===== config.mk =====
export PLATFORM = ihp-sg13g2
export DESIGN_NAME = xgxs_tx_idle_sched
export DESIGN_NICKNAME = d
export VERILOG_FILES = /design/src/rtl/xgxs_tx_idle_sched.sv
export SDC_FILE = /design/constraint.sdc
export NUM_CORES = 1
export LEC_CHECK = 0
export BUFFER_PORTS_ARGS = -buffer_cell sg13g2_buf_2
export CORE_UTILIZATION = 25
export CTS_CLUSTER_DIAMETER = 200
export CTS_CLUSTER_SIZE = 5
export DETAILED_ROUTE_END_ITERATION = 8
export GPL_TIMING_DRIVEN = 0
export PLACE_DENSITY_LB_ADDON = 0.05
export SYNTH_ARGS = -nofsm -noshare
export SYNTH_HDL_FRONTEND = slang
export SYNTH_SLANG_ARGS = --single-unit

===== constraint.sdc =====
create_clock -name clk -period 2.3 [get_ports clk]
set_input_delay 0.23 -clock clk [delete_from_list [all_inputs] [get_ports clk]]
set_output_delay 0.23 -clock clk [all_outputs]
set_load 0.005 [all_outputs]

===== src/rtl/xgxs_tx_idle_sched.sv =====
// Single-lane XGXS transmit scheduler. It feeds the 8b/10b encoder one code
// group per cycle. Each slot goes either to a source byte or to the idle
// generator, which sends ||A|| every 16..31 idle slots and a pseudo-random
// ||K||/||R|| in the other idle slots. After reset it first sends a comma
// burst, and it marks illegal control codes as bad for the encoder.
module xgxs_tx_idle_sched #(
  parameter int unsigned SYNC_LEN  = 16,
  parameter logic [6:0]  PRBS_SEED = 7'h7F
) (
  input  logic       clk,
  input  logic       rst,
  input  logic       in_valid,
  input  logic [7:0] in_data,
  input  logic       in_k,
  input  logic       in_err,
  output logic       in_ready,
  output logic [7:0] enc_data,
  output logic       enc_k,
  output logic       enc_bad,
  output logic       a_sent,
  output logic       sync_done
);

  typedef enum logic [1:0] {
    ST_SYNC = 2'd0,
    ST_IDLE = 2'd1,
    ST_DATA = 2'd2
  } state_e;

  localparam logic [7:0] K28_5     = 8'hBC;  // ||K||
  localparam logic [7:0] K28_3     = 8'h7C;  // ||A||
  localparam logic [7:0] K28_0     = 8'h1C;  // ||R||
  localparam logic [7:0] K30_7     = 8'hFE;  // /E/
  localparam logic [7:0] SYNC_LAST = 8'(SYNC_LEN - 1);
  localparam logic [4:0] A_FIRST   = 5'd16;

  // The encoder can only encode these twelve control characters.
  function automatic logic is_legal_k(input logic [7:0] b);
    case (b)
      8'h1C, 8'h3C, 8'h5C, 8'h7C, 8'h9C, 8'hBC,
      8'hDC, 8'hFC, 8'hF7, 8'hFB, 8'hFD, 8'hFE: is_legal_k = 1'b1;
      default:                                  is_legal_k = 1'b0;
    endcase
  endfunction

  state_e     state_q, state_d;
  logic [7:0] sync_cnt_q, sync_cnt_d;
  logic [6:0] prbs_q, prbs_d;
  logic [4:0] a_cnt_q, a_cnt_d;
  logic [7:0] enc_data_q, enc_data_d;
  logic       enc_k_q, enc_k_d;
  logic       enc_bad_q, enc_bad_d;
  logic       in_ready_q, in_ready_d;
  logic       a_sent_q, a_sent_d;
  logic       sync_done_q, sync_done_d;

  // State register and all registered outputs. Reset is synchronous.
  always_ff @(posedge clk) begin
    // NOTE: sequential state uses non-blocking assignments only, so every flop samples the pre-edge values.
    if (rst) begin
      state_q     <= ST_SYNC;
      sync_cnt_q  <= '0;
      prbs_q      <= PRBS_SEED;
      a_cnt_q     <= A_FIRST;
      enc_data_q  <= K28_5;
      enc_k_q     <= 1'b1;
      enc_bad_q   <= 1'b0;
      in_ready_q  <= 1'b0;
      a_sent_q    <= 1'b0;
      sync_done_q <= 1'b0;
    end else begin
      state_q     <= state_d;
      sync_cnt_q  <= sync_cnt_d;
      prbs_q      <= prbs_d;
      a_cnt_q     <= a_cnt_d;
      enc_data_q  <= enc_data_d;
      enc_k_q     <= enc_k_d;
      enc_bad_q   <= enc_bad_d;
      in_ready_q  <= in_ready_d;
      a_sent_q    <= a_sent_d;
      sync_done_q <= sync_done_d;
    end
  end

  // Next state: leave SYNC after the comma burst, then track data vs idle slots.
  always_comb begin
    // NOTE: a default assignment on entry keeps every path assigned, so no latch is inferred.
    state_d = state_q;
    case (state_q)
      ST_SYNC: if (sync_cnt_q == SYNC_LAST) state_d = ST_IDLE;
      ST_IDLE: if (in_valid)                state_d = ST_DATA;
      ST_DATA: if (!in_valid)               state_d = ST_IDLE;
      default:                              state_d = ST_SYNC;
    endcase
  end

  // Slot content: comma burst, screened source byte, or idle code group.
  always_comb begin
    enc_data_d  = K28_5;
    enc_k_d     = 1'b1;
    enc_bad_d   = 1'b0;
    a_sent_d    = 1'b0;
    a_cnt_d     = a_cnt_q;
    sync_cnt_d  = sync_cnt_q;
    sync_done_d = sync_done_q;
    in_ready_d  = (state_d != ST_SYNC);
    // x^7 + x^6 + 1, Fibonacci form, free-running outside reset.
    prbs_d      = {prbs_q[5:0], prbs_q[6] ^ prbs_q[5]};

    case (state_q)
      ST_SYNC: begin
        sync_cnt_d = sync_cnt_q + 8'd1;
        if (sync_cnt_q == SYNC_LAST) sync_done_d = 1'b1;
      end
      ST_IDLE, ST_DATA: begin
        if (in_valid) begin
          // Data slot: a_cnt holds, so a pending ||A|| waits for the next idle slot.
          if (in_err) begin
            enc_data_d = K30_7;
          end else if (in_k && !is_legal_k(in_data)) begin
            enc_data_d = in_data;
            enc_bad_d  = 1'b1;
          end else begin
            enc_data_d = in_data;
            enc_k_d    = in_k;
          end
        end else if (a_cnt_q == 5'd0) begin
          enc_data_d = K28_3;
          a_sent_d   = 1'b1;
          a_cnt_d    = A_FIRST + {1'b0, prbs_q[3:0]};
        end else begin
          enc_data_d = prbs_q[0] ? K28_5 : K28_0;
          a_cnt_d    = a_cnt_q - 5'd1;
        end
      end
      default: ;
    endcase
  end

  assign enc_data  = enc_data_q;
  assign enc_k     = enc_k_q;
  assign enc_bad   = enc_bad_q;
  assign in_ready  = in_ready_q;
  assign a_sent    = a_sent_q;
  assign sync_done = sync_done_q;

endmodule


==> results of run 1 <==
==> flip-flops by register name, summed over array words and instances (netlist names) <==
signal / cells
enc_data: 8
prbs_q: 7
enc_bad: 1
state_q: 2
sync_done: 1
sync_cnt_q: 8
a_sent: 1
a_cnt_q: 5
in_ready: 1
enc_k: 1
==> power groups by stage <==
stage               clock network, W   logic, W  registers, W
floorplan                          0  0.0000225      0.000811
global placement                   0  0.0000352      0.000813
detailed placement                 0  0.0000362      0.000813
CTS                         0.000313  0.0000365      0.000803
global route                0.000338  0.0000423      0.000804
finish                      0.000298  0.0000368      0.000804
==> metrics by stage <==
stage,utilization [%],area [um2],cells
floorplan,-,2920,167
global placement,29.8,3140,191
detailed placement,30.0,3160,193
CTS,31.5,3310,207
global route,31.5,3310,207
finish,31.5,3310,207
==> cell type report <==
cell class	instances	area [um2]
Buffer	3	21.8
Clock inverter	5	27.2
Inverter	4	21.8
Timing Repair Buffer	26	232
Fill cell	713	7220
Multi-Input combinational cell	90	913
Tie cell	35	254
Sequential cell	35	1710
Clock buffer	9	131
==> metal layers <==
layer   global-route usage (%)  vias up  part of all wire [%]
Metal1                       -      582                     -
Metal2                    8.39      413                    51
Metal3                    5.68        0                    49
Metal4                       0        0                     0
Metal5                       0        -                     0
==> logic make-up (layout without fill, tap and decap cells) <==
| family | Yosys count | in the layout | synth area share, % |
|---|---|---|---|
| and+or+nand+nor | 62 | 62 | 21.5 |
| DFF | 35 | 35 | 64.0 |
| AOI/OAI and AO/OA | 14 | 14 | 4.94 |
| xor gates and xnor gates | 14 | 14 | 7.59 |
| buffers and inverters | 7 | 47 | 1.63 |
| other | 1 | 35 | 0.271 |
==> synthesized netlist by cell type, types with 2 or more instances <==
master,count
dfrbpq_1,35
nor2_1,15
xor2_1,10
nand2b_1,8
nand3_1,8
o21ai_1,8
or2_1,6
nor3_1,5
a21oi_1,4
inv_1,4
nand2_1,4
xnor2_1,4
and3_1,3
buf_1,3
nand4_1,3
nor2_2,2
==> worst paths after layout <==
path	start	endpoint	slack (ns)
worst max-delay path	state_q[0]	enc_bad	1.27
worst min-delay path	in_k	enc_bad	0.16
worst max register to register	state_q[0]	enc_bad	1.27
worst min register to register	prbs_q[4]	prbs_q[5]	0.28
==> metrics.csv, run 1 <==
stage,metric,value,unit
status,status,completed,
power_and_ir_drop,p_switching,0.000174,W
critical_path,crit_chain,"xor2_1, nand2b_2, nor2_2, and3_1",
detailed_routing,avgViaCountPerCell,4.81,
timing,rsz0062_at_grt,no,
timing,relSlewSlack,89.7,%
clock_network,cts_resized,0,
global_route,antenna_found_initial,0,
power_and_ir_drop,clkPwrFrac,26.2,%
timing,drv_fanout,0,
die,taps,0,
detailed_routing,wl_metal2,2170,um
timing,hold_ws,0.164,ns
detailed_routing,drc_errors,0,
die,core_area,10500,um2
clock_network,cts_setup_buffers,0,
layout,n_antenna_cell,0,
clock_network,cts_tree,built,
power_and_ir_drop,p_int,0.000965,W
critical_path,critPathRequiredTime,2.41,ns
logic_synthesis,synthTopCellsByArea,"dfrbpq_1 64%, xor2_1 5.4%, nor2_1 4.1%",
die,fp.dieW,139,um
die,die_y,139,um
clock_network,cts.reportedPaths.clkPinSlew,0.04,ns
power_and_ir_drop,p_total,0.00114,W
clock_network,clock_path_buffers,2,
die,rows,27,
global_route,grt_pass1_vias,1096,
clock_network,clkSinkCount,35,
layout,drive_gt1_share,18.4,%
timing,fin_ws,1.27,ns
global_route,grtUsageTotal,3.44,%
detailed_routing,metal4_length,0,um
critical_path,crit_type,register to register,
detailed_routing,vias,995,
power_and_ir_drop,seqPwrFrac,70.6,%
critical_path,endpoint_kind,register,
logic_synthesis,synth_area_leader_cell,dfrbpq_1,
die,io_pins,26,
placement,globalplace.congestion,0.464,
logic_synthesis,synth_ff_type,dfrbpq_1,
clock_network,postCtsHoldBufs,0,
timing,hold_viol_final,0,
logic_synthesis,yosys.area.top_type_share,64.0,%
placement,dp_slack,1.28,ns
timing,finalSetupViolCount,0,
logic_synthesis,ys_seq_area_share,64.0,%
die,dieArea,19200,um2
worst_hold_path,worstHoldPathType,primary input to register,
logic_synthesis,synth.cell_area,2680,um2
timing,fin_skew,0.00413,ns
power_and_ir_drop,p_per_area,344,nW/um2
global_route,overflow,0,
critical_path,max_stage_delay,0.26,ns
detailed_routing,wl,4260,um
power_and_ir_drop,power.share.combinational,3.2,%
timing,min_period,1.03,ns
timing,fin_crit_sh,44.7,%
power_and_ir_drop,swShare,15.2,%
critical_path,critPathTopFamily,simple AND/OR/NAND/NOR gates,
clock_network,numCtsBuffers,9,
critical_path,slowest_stage,xor2_1,
clock_network,h-tree-depth,3,
detailed_routing,routedWlPerCell,20.6,um
layout,fin_nets,217,
detailed_routing,route.metal3.wl,2090,um
clock_network,cts_root_buffer,buf_4,
logic_synthesis,syn_area_per_cell,20.1,um2
layout,area_delta_synth_final,23.8,%
timing,setup-tns-final,0,ns
timing,fmax,0.972,GHz
detailed_routing,postRouteAntennaNets,0,
logic_synthesis,netlist_instances,133,
critical_path,crit_fanout,6,
timing,slew_violations,0,
layout,final_cell_mix,"35 x dfrbpq_1, 35 x tiehi, 24 x buf_2, 15 x nor2_1, 10 x xor2_1",
timing,worst_slew_pin_slew,0.258,ns
logic_synthesis,ys_ff_latch,35,
worst_hold_path,worstHoldPathCells,2,
die,initial_utilization,25.4,%
critical_path,start_kind,register,
placement,dp.final_hpwl,3240,um
detailed_routing,drt_iter0_markers,42,
global_route,grt_max_degree,9,
power_and_ir_drop,leakagePower,461,nW
run,drv_cap,0,
global_route,grt_pass1_wl,6940,um
critical_path,worst-path-stages,4,
logic_synthesis,yosysWarnings,1,
placement,port_buffers,24,
critical_path,cp.arrival,1.14,ns
clock_network,worstSkewPairLatency,0.23,ns
detailed_routing,drt_first_pass_iters,4,
power_and_ir_drop,max-vdd-ir-drop,1.66,mV
critical_path,worst_r2r_path_depth,4,
logic_synthesis,ys_types,27,
critical_path,crit_buf_inv,0,
(Power assumes the default switching activity.)
==> run 2: changes to the inputs <==
ABC_AREA = 1   (was default)
clock period = 0.9 ns   (was 2.3 ns; I/O delays follow)
==> metrics.csv, run 2 <==
stage,metric,value,unit,change
placement,port_buffers,25,,+4.2%
critical_path,worst_r2r_path_depth,6,,+2
critical_path,crit_buf_inv,1,,+1
worst_hold_path,hold_path.startpoint,in_data[0],,
logic_synthesis,synth_compound_area_share,6.07,%,+1.1 points
status,status,finished with violations,,
layout,drive_gt1_share,31.9,%,+13 points
critical_path,critPathTopFamily,simple AND/OR/NAND/NOR gates,,
clock_network,numCtsBuffers,9,,unchanged
die,fp.dieW,139,um,+0.15%
critical_path,endpoint_kind,register,,
critical_path,rrSetupSlack,-0.05,ns,-1.32 ns
layout,final_cells,248,,+20%
layout,fin_nets,258,,+19%
logic_synthesis,ys_ff_latch,35,,unchanged
worst_hold_path,worstHoldPathType,primary input to register,,
logic_synthesis,synthSimpleGateAreaFrac,23.5,%,+2.0 points
die,dieArea,19200,um2,+0.30%
timing,rsz0062_at_grt,yes,,
critical_path,crit_fanout,3,,-3
placement,globalplace.congestion,0.459,,-1.2%
placement,dp.cells,213,,+10%
placement,dp.final_hpwl,3400,um,+5.0%
timing,fin_skew,0.00603,ns,+0.00189 ns
logic_synthesis,synth_comb_area_leader,simple AND/OR/NAND/NOR gates,,
logic_synthesis,synth_xor_area_share,1.62,%,-6.0 points
detailed_routing,wl,4640,um,+9.0%
logic_synthesis,yosys.area.top_type_share,63.8,%,-0.26 points
critical_path,slowest_stage,dfrbpq_2,,
critical_path,start_kind,register,,
detailed_routing,drt_first_pass_iters,4,,unchanged
critical_path,crit_type,register to register,,
logic_synthesis,ys_seq_area_share,63.8,%,-0.26 points
timing,hold_viol_final,0,,unchanged
layout,n_antenna_cell,0,,unchanged
clock_network,cts.reportedPaths.clkPinSlew,0.04,ns,about the same
worst_hold_path,holdPathEnd,enc_data[0],,
critical_path,cp.arrival,1.04,ns,-0.10 ns
logic_synthesis,synth_ff_type,dfrbpq_1,,
die,die_y,139,um,+0.15%
global_route,grtUsageTotal,3.55,%,+0.11 points
die,io_pins,26,,unchanged
die,rows,27,,unchanged
clock_network,worstSkewPairLatency,0.23,ns,about the same
clock_network,h-tree-depth,3,,unchanged
layout,final_cell_mix,"35 x tiehi, 31 x dfrbpq_1, 31 x buf_2, 19 x inv_1, 18 x buf_1",,
power_and_ir_drop,max-vdd-ir-drop,3.45,mV,+110%
critical_path,max_stage_delay,0.19,ns,-0.07 ns
timing,fmax,1.06,GHz,+8.9%
detailed_routing,postRouteAntennaNets,0,,unchanged
logic_synthesis,muxShareOfSynthArea,0,%,unchanged
critical_path,crit_chain,"nor2_2, nand3_1, buf_2, nor3_2, nor2_2, nor3_2",,
global_route,grt_max_degree,9,,unchanged
worst_hold_path,worstHoldPathCells,2,,unchanged
logic_synthesis,yosysWarnings,1,,unchanged
layout,area_delta_synth_final,35.3,%,
global_route,antenna_found_initial,0,,unchanged
clock_network,clock_path_buffers,2,,unchanged
layout,layout_commonest_cell,tiehi,,
critical_path,reg2reg_from,state_q[1],,
logic_synthesis,synth_commonest_cells,"35 x dfrbpq_1, 18 x inv_1, 17 x nand2_1, 14 x nor2_1",,
logic_synthesis,synthMostInstantiatedCell,dfrbpq_1,,
timing,fin_ws,-0.0452,ns,-1.32 ns
timing,worst_slew_pin_slew,0.234,ns,-0.0243 ns
logic_synthesis,synth.cell_area,2690,um2,+0.41%
timing,min_period,0.945,ns,-0.0839 ns
detailed_routing,avgViaCountPerCell,4.75,,-1.2%
status,violations,setup timing,,
power_and_ir_drop,leakagePower,439,nW,-4.8%
logic_synthesis,netlist_instances,152,,+14%
detailed_routing,drc_errors,0,,unchanged
layout,seq_area,1720,um2,+0.42%
power_and_ir_drop,p_per_area,799,nW/um2,+130%
timing,finalSetupViolCount,3,,+3
placement,dp_slack,-0.121,ns,-1.40 ns
timing,relSlewSlack,90.7,%,+0.97 points
clock_network,clkSinkCount,35,,unchanged
logic_synthesis,synth_area_leader_cell,dfrbpq_1,,
detailed_routing,routedWlPerCell,18.7,um,-9.0%
layout,fillers,719,,+0.84%
logic_synthesis,synthTopCellsByArea,"dfrbpq_1 64%, nand2_1 4.6%, nor2_1 3.8%",,
global_route,overflow,0,,unchanged
global_route,grt_pass1_wl,7220,um,+4.0%
logic_synthesis,ys_types,21,,-22%
timing,slew_violations,0,,unchanged
timing,drv_fanout,0,,unchanged
die,taps,0,,unchanged
critical_path,critPathRequiredTime,1.00,ns,-1.41 ns
clock_network,cts_tree,built,,
layout,multi_input_area,949,um2,+4.0%
logic_synthesis,syn_area_per_cell,17.7,um2,-12%
die,initial_utilization,25.5,%,+0.10 points
run,drv_cap,0,,unchanged
global_route,grt_pass1_vias,1228,,+12%
timing,fin_crit_sh,105,%,+60 points
die,core_area,10500,um2,unchanged
clock_network,cts_root_buffer,buf_4,,
detailed_routing,drt_iter0_markers,19,,-55%
critical_path,rr_endpoint,sync_cnt_q[5],,
detailed_routing,vias,1178,,+18%
==> run 2: cell count changes in the layout (fill, tap and decap cells not counted), sizes merged, moves of 4 or more <==
cell   before  now
buf        38   58
inv         9   25
nand2       5   19
xor2       10    2
or2         6    0
nor3        6   10
==> run 2: worst register-to-register path, stage by stage, from the launching register on <==
cell,delay (ns)
dfrbpq_2,0.19
nor2_2,0.08
nand3_1,0.14
buf_2,0.13
nor3_2,0.12
nor2_2,0.06
nor3_2,0.08
==> run 2: logic make-up after synthesis <==
logic type	Yosys count
compound gates	18
xor+xnor	3
buf+inv	22
flops	35
other cells	1
simple gates	73
==> run 2: what timing repair did <==
item / 4_1_cts / 5_1_grt
pin swaps: 8 / 17
endpoints found under the setup margin: 17 / 22
hold endpoints to repair: 0 / 1
setup buffers: 14 / 7
resized for setup: 13 / 24
hold buffers: 0 / 1
==> run 2: layout make-up <==
type / instances / share of cell area (%)
Sequential cell: 35 / 47.3
Clock inverter: 5 / 0.748
Clock buffer: 9 / 3.59
Tie cell: 35 / 6.98
Timing Repair Buffer: 48 / 11.4
Multi-Input combinational cell: 94 / 26.1
Buffer: 2 / 0.399
Inverter: 20 / 3.49
==> run 2: how the worst max path moves through the flow <==
stage                     from       endpoint  depth (start not counted)
global placement    state_q[0]          enc_k                          9
global route        state_q[0]  sync_cnt_q[7]                          6
detailed placement  a_cnt_q[0]     a_cnt_q[1]                          6
finish              state_q[1]  sync_cnt_q[5]                          6
floorplan           state_q[0]  sync_cnt_q[7]                          6
CTS                 state_q[1]  sync_cnt_q[7]                          6
==> run 2: metal layers <==
layer	track usage, %	vias to the layer above	wire length, um
Metal3	5.66	6	2130
Metal1	-	669	-
Metal5	0	-	0
Metal4	0	0	17
Metal2	8.95	503	2500
==> run 2: per-stage QoR <==
stage	hold WS (ns)	power [W]	instance area [um2]	TNS (ns)	util (%)
2_1_floorplan	0.149	0.00212	2940	0	-
3_3_place_gp	0.256	0.00216	3160	-1.03	30.0
3_5_place_dp	0.256	0.00216	3180	-1.05	30.2
4_1_cts	0.0137	0.00294	3490	-0.125	33.1
5_1_grt	0.00944	0.00304	3640	-1.01	34.5
6_report	0.0348	0.00291	3640	-0.0902	34.5
==> run 2: report_power, final <==
group,internal (W),switching [W],total (W)
clock network,0.000382,0.000370,0.000753
logic,0.0000399,0.0000620,0.000102
registers,0.00204,0.00000765,0.00205
total,0.00247,0.000440,0.00291
